File: src/rtl/if_fetch.sv
// Instruction-fetch stage: in-order imem request/grant, DEPTH-entry return queue,
// valid/ready presentation to decode, and jump flush with stale-return dropping.
module if_fetch #(
  parameter int DEPTH = 2
) (
  input  logic        clk,
  input  logic        rst,
  input  logic [31:0] pc_i,
  input  logic        jump_en_i,
  output logic        pc_hold_o,
  output logic        imem_req_o,
  output logic [31:0] imem_addr_o,
  input  logic        imem_gnt_i,
  input  logic        imem_rvalid_i,
  input  logic [31:0] imem_rdata_i,
  output logic        id_valid_o,
  input  logic        id_ready_i,
  output logic [31:0] id_pc_o,
  output logic [31:0] id_inst_o
);
  localparam int PW = (DEPTH > 1) ? $clog2(DEPTH) : 1;
  localparam int CW = $clog2(DEPTH + 1);
  localparam logic [CW:0] DEPTH_W = (CW+1)'(DEPTH);

  typedef struct packed {
    logic [31:0] pc;
    logic [31:0] inst;
  } entry_t;

  entry_t [DEPTH-1:0] ent_q, ent_d;
  logic [DEPTH-1:0]   filled_q, filled_d;
  logic [PW-1:0]      alloc_q, alloc_d, fill_q, fill_d, head_q, head_d;
  logic [CW-1:0]      count_q, count_d, unfilled_q, unfilled_d, drop_cnt_q, drop_cnt_d;
  logic               accept, fill, pop, credit;

  function automatic logic [PW-1:0] inc(input logic [PW-1:0] p);
    return (p == PW'(DEPTH - 1)) ? '0 : p + PW'(1);
  endfunction

  // Credit counts both live unfilled slots and returns still owed from before a flush.
  assign credit      = ({1'b0, drop_cnt_q} + {1'b0, unfilled_q}) < DEPTH_W;
  assign imem_req_o  = !rst && !jump_en_i && ({1'b0, count_q} < DEPTH_W) && credit;
  assign imem_addr_o = pc_i;
  assign accept      = imem_req_o && imem_gnt_i;
  assign pc_hold_o   = !accept;
  assign fill        = imem_rvalid_i && (drop_cnt_q == '0) && (unfilled_q != '0);

  assign id_valid_o  = !rst && (count_q != '0) && filled_q[head_q] && !jump_en_i;
  assign id_pc_o     = rst ? '0 : ent_q[head_q].pc;
  assign id_inst_o   = rst ? '0 : ent_q[head_q].inst;
  assign pop         = id_valid_o && id_ready_i;

  always_comb begin
    ent_d      = ent_q;
    filled_d   = filled_q;
    alloc_d    = alloc_q;
    fill_d     = fill_q;
    head_d     = head_q;
    count_d    = count_q;
    unfilled_d = unfilled_q;
    drop_cnt_d = drop_cnt_q;
    if (jump_en_i) begin
      filled_d   = '0;
      alloc_d    = '0;
      fill_d     = '0;
      head_d     = '0;
      count_d    = '0;
      unfilled_d = '0;
      // A return arriving in the flush cycle is already gone; a stray one is ignored.
      drop_cnt_d = drop_cnt_q + unfilled_q
                 - CW'(imem_rvalid_i && (drop_cnt_q != '0 || unfilled_q != '0));
    end else begin
      if (accept) begin
        ent_d[alloc_q].pc = pc_i;
        filled_d[alloc_q] = 1'b0;
        alloc_d           = inc(alloc_q);
      end
      if (imem_rvalid_i && drop_cnt_q != '0)
        drop_cnt_d = drop_cnt_q - CW'(1);
      if (fill) begin
        ent_d[fill_q].inst = imem_rdata_i;
        filled_d[fill_q]   = 1'b1;
        fill_d             = inc(fill_q);
      end
      if (pop) begin
        filled_d[head_q] = 1'b0;
        head_d           = inc(head_q);
      end
      count_d    = count_q + CW'(accept) - CW'(pop);
      unfilled_d = unfilled_q + CW'(accept) - CW'(fill);
    end
  end

  always_ff @(posedge clk) begin
    if (rst) begin
      ent_q      <= '0;
      filled_q   <= '0;
      alloc_q    <= '0;
      fill_q     <= '0;
      head_q     <= '0;
      count_q    <= '0;
      unfilled_q <= '0;
      drop_cnt_q <= '0;
    end else begin
      ent_q      <= ent_d;
      filled_q   <= filled_d;
      alloc_q    <= alloc_d;
      fill_q     <= fill_d;
      head_q     <= head_d;
      count_q    <= count_d;
      unfilled_q <= unfilled_d;
      drop_cnt_q <= drop_cnt_d;
    end
  end

  ap_no_stray_rvalid: assert property (@(posedge clk) disable iff (rst)
    !(imem_rvalid_i && drop_cnt_q == '0 && unfilled_q == '0));

endmodule

File: config.mk
export PLATFORM = ihp-sg13g2
export DESIGN_NAME = if_fetch
export DESIGN_NICKNAME = d
export VERILOG_FILES = /design/src/rtl/if_fetch.sv
export SDC_FILE = /design/constraint.sdc
export NUM_CORES = 1
export LEC_CHECK = 0
export BUFFER_PORTS_ARGS = -buffer_cell sg13g2_buf_2
export CORE_UTILIZATION = 61
export CTS_CLUSTER_SIZE = 8
export DETAILED_ROUTE_END_ITERATION = 12
export PLACE_DENSITY = 0.88
export SLEW_MARGIN = 15
export SYNTH_ARGS = -nofsm -noshare
export SYNTH_HDL_FRONTEND = slang
export SYNTH_SLANG_ARGS = --single-unit
File: constraint.sdc
create_clock -name clk -period 3.08 [get_ports clk]
set_input_delay 0.154 -clock clk [delete_from_list [all_inputs] [get_ports clk]]
set_output_delay 0.154 -clock clk [all_outputs]
set_load 0.01 [all_outputs]
==> results of run 1 <==
power by group through the flow:
stage                     Sequential [µW]  Clock (µW)  Combinational (µW)
after floorplan                      2500           0                 146
after global placement               2510           0                 219
after detailed placement             2510           0                 223
after CTS                            2490        2230                 249
after global routing                 2490        2310                 280
final                                2490        2210                 256
synth_stat cells:
cell / instances
buf_2: 15
nand2_2: 60
o21ai_1: 8
a21oi_2: 60
nor3_2: 2
a21oi_1: 75
inv_1: 6
nor4_1: 2
nand2_1: 200
nand3_1: 2
nor2_1: 9
tiehi: 1
a221oi_1: 1
a22oi_1: 2
nor2b_1: 99
dfrbpq_1: 139
mux2_1: 66
or2_1: 4
buf_1: 75
or4_1: 2
or3_1: 1
xnor2_1: 3
a21o_1: 1
nand2b_2: 1
nand3b_1: 4
and3_1: 2
buf_4: 5
and2_1: 1
nand2b_1: 3
nor4_2: 2
buf_8: 10
nand4_1: 8
how the worst max path moves through the flow:
stage                              from                 endpoint  slack, ns
detailed placement                  rst  ent_q[125]$_SDFFE_PP0P_       1.18
finish              head_q$_SDFFE_PP0P_              id_pc_o[10]       1.21
CTS                 head_q$_SDFFE_PP0P_              id_pc_o[20]       1.16
floorplan                           rst  ent_q[103]$_SDFFE_PP0P_       1.89
global route        head_q$_SDFFE_PP0P_              id_pc_o[20]       0.98
global placement                    rst  ent_q[118]$_SDFFE_PP0P_       1.29
metal layers:
layer | wire length, µm | share of wire, %
Metal5 | 28 | 0.094
Metal3 | 11710 | 39
Metal4 | 996 | 3.3
Metal2 | 17180 | 57
worst min-delay path: cells and delay by family:
family	cells	cell delay, ns
buffers and inverters	1	0.06
and+or+nand+nor	2	0.14
flip-flops by register name, indices dropped and copies added, names as in the netlist:
signal / flops
ent_q: 128
head_q: 1
filled_q: 2
alloc_q: 1
count_q: 2
unfilled_q: 2
fill_q: 1
drop_cnt_q: 2
repair_timing:
item                                   in CTS  in global routing
endpoints found under the hold margin      64                  0
gates resized for setup                     0                  0
hold buffers                               32                  0
stage by stage:
| stage | area, µm² | cells | hold WS (ns) |
|---|---|---|---|
| global route | 18510 | 1253 | 0.03575 |
| CTS | 18510 | 1253 | 0.03197 |
| floorplan | 15230 | 1007 | 0.2532 |
| global placement | 16430 | 1161 | 0.2872 |
| finish | 18510 | 1253 | 0.04625 |
| detailed placement | 16430 | 1161 | 0.2968 |
cells by family after synthesis:
group / synth area share, %
AOI/OAI and AO/OA: 11.76
muxes: 8.416
xor gates and xnor gates: 0.3060
DFF: 47.86
other: 0.05101
buffers and inverters: 7.179
and+or+nand+nor: 24.43
cell type report:
class | count | area share, %
repair buffers | 291 | 14.62
clock inverters | 11 | 0.3234
inverters | 6 | 0.1764
tie cells | 139 | 5.449
clock buffers | 49 | 8.125
multi-input cells | 618 | 34.52
flip-flops and latches | 139 | 36.78
==> impl_metrics.env, run 1 <==
export IMPL_timing_fmax_ghz=0.5339
export IMPL_seq_area_frac_synth_pct=47.86
export IMPL_yosys_top_cells_area="dfrbpq_1 (48%), nand2_1 (10%), mux2_1 (8.4%)"
export IMPL_ys_ff_latch=139
export IMPL_violations="fanout limit"
export IMPL_maxCapViolations=0
export IMPL_start_util_pct=61.85
export IMPL_hold_path_class="in2reg"
export IMPL_p_sw_share_pct=16.39
export IMPL_tritoncts="done"
export IMPL_path_clk_slew_ns=0.02
export IMPL_fin_nets=1314
export IMPL_synth_top_area_share_pct=47.86
export IMPL_power_net_switching_uw=811.9
export IMPL_cp_buffers_inverters=6
export IMPL_post_place_ws_ns=1.182
export IMPL_clkSinkCount=139
export IMPL_period_needed_ns=1.873
export IMPL_cpMaxStageDelayCell="dfrbpq_1"
export IMPL_hold_depth=3
export IMPL_grtUsagemetal4_pct=0
export IMPL_n_antenna_cell=0
export IMPL_whs_endpoint="count_q[0]$_SDFF_PP0_"
export IMPL_clock_latency_ns=0.37
export IMPL_path_max_fanout=8
export IMPL_port_buffers=168
export IMPL_synthCells=869
export IMPL_p_int_uw=4140
export IMPL_yosysTopAreaCell="dfrbpq_1"
export IMPL_syn2layout_area_growth_pct=30.11
export IMPL_relSlewSlack_pct=79.01
export IMPL_fillers=897
export IMPL_setup_tns_ns=0
export IMPL_drv_slew=0
export IMPL_pwr_share_comb_pct=5.2
export IMPL_arrival_ns=1.72
export IMPL_gr_total_overflow=0
export IMPL_ir_drop_uv=6396
export IMPL_grtUsageTotal_pct=11.35
export IMPL_post_cts_repair_setup_buffers=0
export IMPL_finalHoldViolCount=0
export IMPL_yosys_warnings=1
export IMPL_setup_viol_count_final=0
export IMPL_root_buffer="buf_8"
export IMPL_register_area_mm2=0.006809
export IMPL_rr_startpoint="drop_cnt_q[0]$_SDFFE_PP0P_"
export IMPL_dieArea_mm2=0.03524
export IMPL_layout_common_cells="nand2_1 (200), buf_2 (168), dfrbpq_1 (139), tiehi (139), nor2b_1 (99)"
export IMPL_reg2reg_depth=6
export IMPL_grt_max_degree=17
export IMPL_status="finished with violations"
export IMPL_fanout_violations=1
export IMPL_dpl_hpwl_um=21580
export IMPL_power_leakage_uw=0.4185
export IMPL_taps=0
export IMPL_power_total_uw=4952
export IMPL_worstReg2RegEnd="ent_q[10]$_SDFFE_PP0P_"
export IMPL_grt_pass1_vias=7112
export IMPL_rsz0062_at_grt="no"
export IMPL_p_per_area_mw_per_mm2=267.5
export IMPL_multiInputGateArea_mm2=0.006390
export IMPL_path_depth=8
export IMPL_avgSynthCellArea_um2=16.37
export IMPL_crit_top_cell="buf_1"
export IMPL_std_cell_rows=40
export IMPL_antenna_found_initial=0
export IMPL_metal3_usage_pct=15.87
export IMPL_p_clk_share_pct=44.6
export IMPL_endpoint_kind="output pin"
export IMPL_chipWidth_um=187.7
export IMPL_cts_buffer_depth=3
export IMPL_drcViolationCount=0
export IMPL_grt_util_metal2_pct=31.37
export IMPL_required_ns=2.93
export IMPL_path_delay_family="buffers and inverters"
export IMPL_start_kind="register"
export IMPL_grt_pass1_wl_um=47250
export IMPL_fin_worst_skew_ns=0.005367
export IMPL_pin_count=169
export IMPL_slowest_delay_ns=0.20
export IMPL_rrSetupSlack_ns=1.26
export IMPL_path_class="reg2out"
export IMPL_place_gp_congestion=0.5503
export IMPL_fin_crit_sh_pct=60.81
export IMPL_worstPathCellList="inv_1 > buf_1 > buf_1 > buf_1 > buf_1 > nand2_1 > a21oi_1 > buf_2"
export IMPL_drt_vias_per_instance=5.382
export IMPL_ant_nets=0
export IMPL_top_usage_layer="Metal2"
export IMPL_synth_cell_type_count=32
export IMPL_drt_iter0_markers=396
export IMPL_die_height_um=187.7
export IMPL_vias=6744
export IMPL_core_mm2=0.02301
export IMPL_finalWirelength_um=29920
export IMPL_finish_utilization_pct=80.47
export IMPL_syn_cell_area_mm2=0.01423
export IMPL_min_delay_start="id_ready_i"
export IMPL_post_drt_wl_per_cell_um=23.88
export IMPL_numCtsBuffers=49
export IMPL_mostFrequentLayoutCell="nand2_1"
export IMPL_seq_power_share_pct=50.3
export IMPL_layout_drive_gt1_share_pct=27.29
export IMPL_drtPass1Iterations=5
export IMPL_setup_ws_ns=1.207
export IMPL_cts_htree_levels=5
export IMPL_tightest_slew_ns=0.5264
No activity file was read; power rests on OpenSTA's default activity.
==> inputs of run 2 (changes only) <==
--- a/config.mk
+++ b/config.mk
@@ -6,10 +6,10 @@
 export NUM_CORES = 1
 export LEC_CHECK = 0
 export BUFFER_PORTS_ARGS = -buffer_cell sg13g2_buf_2
-export CORE_UTILIZATION = 61
+export CORE_UTILIZATION = 56
 export CTS_CLUSTER_SIZE = 8
 export DETAILED_ROUTE_END_ITERATION = 12
-export PLACE_DENSITY = 0.88
+export PLACE_DENSITY = 0.82
 export SLEW_MARGIN = 15
 export SYNTH_ARGS = -nofsm -noshare
 export SYNTH_HDL_FRONTEND = slang
==> constraint.sdc (replaced) <==
create_clock -name clk -period 2 [get_ports clk]
set_input_delay 0.1 -clock clk [delete_from_list [all_inputs] [get_ports clk]]
set_output_delay 0.1 -clock clk [all_outputs]
set_load 0.01 [all_outputs]
==> impl_metrics.env, run 2 (synthesized netlist as in run 1, its figures left out) <==
export IMPL_status="finished with violations"
export IMPL_violations="fanout limit"
export IMPL_layout_drive_gt1_share_pct=27.16
export IMPL_maxCapViolations=0
export IMPL_std_cell_rows=41
export IMPL_path_class="reg2out"
export IMPL_required_ns=1.90
export IMPL_grt_pass1_vias=7188
export IMPL_cp_buffers_inverters=4
export IMPL_ir_drop_uv=8826
export IMPL_whs_ns=0.01930
export IMPL_place_gp_congestion=0.5342
export IMPL_tightest_slew_ns=0.4848
export IMPL_dr_wl_metal4_um=630
export IMPL_finish_utilization_pct=77.10
export IMPL_wl_metal3_um=11950
export IMPL_grt_max_degree=17
export IMPL_gr_total_overflow=0
export IMPL_post_drt_wl_per_cell_um=23.17
export IMPL_mostFrequentLayoutCell="nand2_1"
export IMPL_grt_pass1_wl_um=47110
export IMPL_finalWirelength_um=29780
export IMPL_relSlewSlack_pct=80.66
export IMPL_clock_latency_ns=0.37
export IMPL_drtPass1Iterations=5
export IMPL_port_buffers=168
export IMPL_pin_count=169
export IMPL_endpoint_kind="output pin"
export IMPL_crit_top_cell="buf_1"
export IMPL_slowest_delay_ns=0.24
export IMPL_fillers=1096
export IMPL_n_antenna_cell=0
export IMPL_timing_fmax_ghz=0.5977
export IMPL_antenna_found_initial=0
export IMPL_drt_iter0_markers=432
export IMPL_numCtsBuffers=49
export IMPL_fin_worst_skew_ns=0.006691
export IMPL_top_register="ent_q"
export IMPL_fin_crit_sh_pct=83.66
export IMPL_period_needed_ns=1.673
export IMPL_cts_htree_levels=5
export IMPL_syn2layout_area_growth_pct=33.42
export IMPL_die_height_um=194.4
export IMPL_post_cts_repair_setup_buffers=0
export IMPL_core_mm2=0.02462
export IMPL_dp_cells=1168
export IMPL_drt_vias_per_instance=5.201
export IMPL_fin_nets=1346
export IMPL_ant_nets=0
export IMPL_largest_reg_flops=128
export IMPL_hold_path_class="in2reg"
export IMPL_path_clk_slew_ns=0.03
export IMPL_power_leakage_uw=0.4789
export IMPL_worstPathCellList="buf_1 > buf_1 > buf_1 > nand2_1 > a21oi_1 > buf_2"
export IMPL_clkSinkCount=139
export IMPL_p_per_area_mw_per_mm2=403.0
export IMPL_final_area_mm2=0.01898
export IMPL_rsz0062_at_grt="no"
export IMPL_cts_buffer_depth=3
export IMPL_final_cells=1285
export IMPL_dieArea_mm2=0.03779
export IMPL_start_util_pct=57.78
export IMPL_path_delay_family="buffers and inverters"
export IMPL_root_buffer="buf_8"
export IMPL_setup_tns_ns=0
export IMPL_vias=6683
export IMPL_drv_slew=0
export IMPL_grtUsageTotal_pct=10.50
export IMPL_fanout_violations=1
export IMPL_layout_common_cells="nand2_1 (200), buf_2 (175), dfrbpq_1 (139), tiehi (139), nor2b_1 (99)"
export IMPL_finalHoldViolCount=0
export IMPL_arrival_ns=1.57
export IMPL_cpMaxStageDelayCell="buf_1"
export IMPL_dpl_hpwl_um=21860
export IMPL_start_kind="register"
export IMPL_drcViolationCount=0
export IMPL_setup_viol_count_final=0
export IMPL_place_area_mm2=0.01649
export IMPL_taps=0
export IMPL_wl_metal2_um=17200
export IMPL_path_max_fanout=8
export IMPL_chipWidth_um=194.4
export IMPL_tritoncts="done"
[run 2: layout make-up]
class	count	area [µm²]	area share [%]
timing repair buffer	323	3179	16.74
clock inverter	11	59.88	0.3154
inverter	6	32.66	0.1720
tie	139	1009	5.314
multi-input combinational	618	6390	33.66
sequential	139	6809	35.87
clock buffer	49	1504	7.923
[run 2: report_power, final]
group | switching [µW] | internal [µW] | total, µW
Clock | 1010 | 2380 | 3390
Combinational | 224 | 200 | 424
Sequential | 13.8 | 3820 | 3830
Total | 1250 | 6400 | 7650
[run 2: timing repair]
action	4_1_cts	5_1_grt
resized for setup	0	0
hold buffers	50	7
endpoints found under the hold margin	87	9
[run 2: layer usage]
layer | part of all wire, % | GRT usage (%)
Metal3 | 40 | 15.41
Metal4 | 2.1 | 0
Metal5 | 0.0067 | 0
Metal2 | 58 | 28.01
[run 2: worst reg2reg max path, stage by stage, from the launching register on]
cell,delay (ns)
dfrbpq_1,0.26
nor2_1,0.10
nor4_1,0.18
nor2b_1,0.43
buf_2,0.26
mux2_1,0.19
[run 2: path summary, 6_finish.rpt]
kind | start | endpoint | slack, ns | cells after the start
setup / recovery | head_q$_SDFFE_PP0P_ | id_inst_o[19] | 0.33 | 6
hold / removal | imem_rdata_i[0] | ent_q[0]$_SDFFE_PP0P_ | 0.02 | 3
setup reg to reg | unfilled_q[1]$_SDFF_PP0_ | ent_q[20]$_SDFFE_PP0P_ | 0.45 | 5
hold reg to reg | ent_q[32]$_SDFFE_PP0P_ | ent_q[32]$_SDFFE_PP0P_ | 0.30 | 2
[run 2: through the flow]
| stage | setup slack, ns | total power (µW) |
|---|---|---|
| after floorplan | 0.8579 | 4082 |
| after global placement | 0.4883 | 4202 |
| after detailed placement | 0.4036 | 4209 |
| after CTS | 0.2978 | 7662 |
| after global routing | 0.1390 | 7859 |
| final | 0.3268 | 7651 |
==> inputs of run 3 (changes only) <==
--- a/config.mk
+++ b/config.mk
@@ -6,10 +6,10 @@
 export NUM_CORES = 1
 export LEC_CHECK = 0
 export BUFFER_PORTS_ARGS = -buffer_cell sg13g2_buf_2
-export CORE_UTILIZATION = 56
+export CORE_UTILIZATION = 51
 export CTS_CLUSTER_SIZE = 8
 export DETAILED_ROUTE_END_ITERATION = 12
-export PLACE_DENSITY = 0.82
+export PLACE_DENSITY = 0.79
 export SLEW_MARGIN = 15
 export SYNTH_ARGS = -nofsm -noshare
 export SYNTH_HDL_FRONTEND = slang
==> constraint.sdc (replaced) <==
create_clock -name clk -period 1.4 [get_ports clk]
set_input_delay 0.07 -clock clk [delete_from_list [all_inputs] [get_ports clk]]
set_output_delay 0.07 -clock clk [all_outputs]
set_load 0.01 [all_outputs]
==> impl_metrics.env, run 3 (synthesized netlist as in run 1, its figures left out) <==
export IMPL_clock_latency_ns=0.37
export IMPL_fin_crit_sh_pct=92.62
export IMPL_ant_nets=0
export IMPL_port_buffers=168
export IMPL_cts_htree_levels=5
export IMPL_taps=0
export IMPL_setup_tns_ns=0
export IMPL_crit_top_cell="buf_2"
export IMPL_fin_worst_skew_ns=0.01065
export IMPL_fillers=1219
export IMPL_tritoncts="done"
export IMPL_chipWidth_um=202.0
export IMPL_drtPass1Iterations=4
export IMPL_dp_cells=1174
export IMPL_start_util_pct=52.56
export IMPL_layout_common_cells="nand2_1 (200), buf_2 (185), tiehi (139)"
export IMPL_drv_slew=0
export IMPL_timing_fmax_ghz=0.7712
export IMPL_dpl_hpwl_um=21790
export IMPL_root_buffer="buf_8"
export IMPL_start_kind="register"
export IMPL_die_height_um=202.0
export IMPL_path_max_fanout=8
export IMPL_antenna_found_initial=0
export IMPL_path_clk_slew_ns=0.03
export IMPL_cts_buffer_depth=3
export IMPL_required_ns=1.33
export IMPL_p_per_area_mw_per_mm2=565.6
export IMPL_gr_total_overflow=0
export IMPL_grt_pass1_wl_um=46970
export IMPL_worstPathCellList="inv_4 > buf_4 > buf_2 > nand2_1 > a21oi_1 > buf_2"
export IMPL_drcViolationCount=0
export IMPL_path_delay_family="buffers and inverters"
export IMPL_drt_vias_per_instance=5.147
export IMPL_mostFrequentLayoutCell="nand2_1"
export IMPL_std_cell_rows=43
export IMPL_place_area_mm2=0.01664
export IMPL_n_antenna_cell=0
export IMPL_core_mm2=0.02707
export IMPL_syn2layout_area_growth_pct=36.39
export IMPL_crit_start="head_q$_SDFFE_PP0P_"
export IMPL_maxCapViolations=0
export IMPL_min_delay_start="rst"
export IMPL_grt_pass1_vias=7109
export IMPL_endpoint_kind="output pin"
export IMPL_grtUsageTotal_pct=9.770
export IMPL_relSlewSlack_pct=89.50
export IMPL_cp_buffers_inverters=4
export IMPL_period_needed_ns=1.297
export IMPL_fanout_violations=1
export IMPL_drt_iter0_markers=330
export IMPL_numCtsBuffers=49
export IMPL_layout_drive_gt1_share_pct=28.84
export IMPL_fin_nets=1368
export IMPL_final_cells=1307
export IMPL_grt_max_degree=17
export IMPL_power_leakage_uw=0.6249
export IMPL_place_gp_congestion=0.5316
export IMPL_tightest_slew_ns=0.2633
export IMPL_rr_startpoint="unfilled_q[1]$_SDFF_PP0_"
export IMPL_clkSinkCount=139
export IMPL_status="finished with violations"
export IMPL_slowest_delay_ns=0.24
export IMPL_setup_viol_count_final=0
export IMPL_dieArea_mm2=0.04082
export IMPL_final_area_mm2=0.01941
export IMPL_largest_reg_flops=128
export IMPL_cpMaxStageDelayCell="dfrbpq_2"
export IMPL_top_register="ent_q"
export IMPL_post_drt_wl_per_cell_um=22.92
export IMPL_vias=6727
export IMPL_path_class="reg2out"
export IMPL_ir_drop_uv=9739
export IMPL_rsz0062_at_grt="no"
export IMPL_hold_path_class="in2reg"
export IMPL_pin_count=169
export IMPL_finalWirelength_um=29950
export IMPL_finalHoldViolCount=0
export IMPL_finish_utilization_pct=71.68
export IMPL_arrival_ns=1.23
export IMPL_violations="fanout limit"
-- run 3: final cells by class --
class                   count  area (µm²)  share of cell area [%]
multi-input cells         618        6396                   32.96
repair buffers            345        3587                   18.48
tie cells                 139        1009                   5.198
clock buffers              49        1504                   7.751
clock inverters            11       59.88                  0.3085
inverters                   6       39.92                  0.2057
flip-flops and latches    139        6811                   35.10
-- run 3: final timing paths --
check,depth (start not counted),slack [ns],to
hold reg to reg,2,0.30,ent_q[32]$_SDFFE_PP0P_
setup reg to reg,6,0.12,ent_q[54]$_SDFFE_PP0P_
setup / recovery,6,0.10,id_pc_o[1]
hold / removal,4,0.03,filled_q[1]$_SDFF_PP0_
-- run 3: worst reg2reg max path, stage by stage, from the launching register on --
cell and delay [ns]:
dfrbpq_1 0.21, nor4_1 0.22, nand4_1 0.25, buf_4 0.16, buf_1 0.16, nand2_1 0.09, a21oi_2 0.06
-- run 3: stage by stage --
stage,power (µW),hold slack [ns],worst slack (ns)
global placement,6014,0.2576,0.1391
CTS,11010,0.01992,-0.003416
global route,11270,0.04246,0.0009700
detailed placement,6022,0.2569,0.1187
finish,10980,0.03381,0.1033
floorplan,5831,0.1692,0.2579
-- run 3: per-layer routing --
metal | up-vias | part of all wire, % | GRT usage (%) | wire length (µm)
Metal1 | 3641 | - | - | -
Metal2 | 2980 | 57 | 25.85 | 17040
Metal3 | 106 | 41 | 14.51 | 12290
Metal4 | 0 | 2.1 | 0 | 628
Metal5 | - | 0 | 0 | 0
-- run 3: report_power, final --
group          internal [µW]  switching [µW]
Combinational            312             322
Clock                   3410            1460
Sequential              5450            20.3
Total                   9170            1800
-- run 3: timing repair --
item / in CTS / in global routing
hold endpoints to repair: 132 / 0
hold buffers: 68 / 0
resized for setup: 6 / 13
setup buffers: 0 / 5
pin swaps: 1 / 1
setup endpoints to repair: 59 / 49
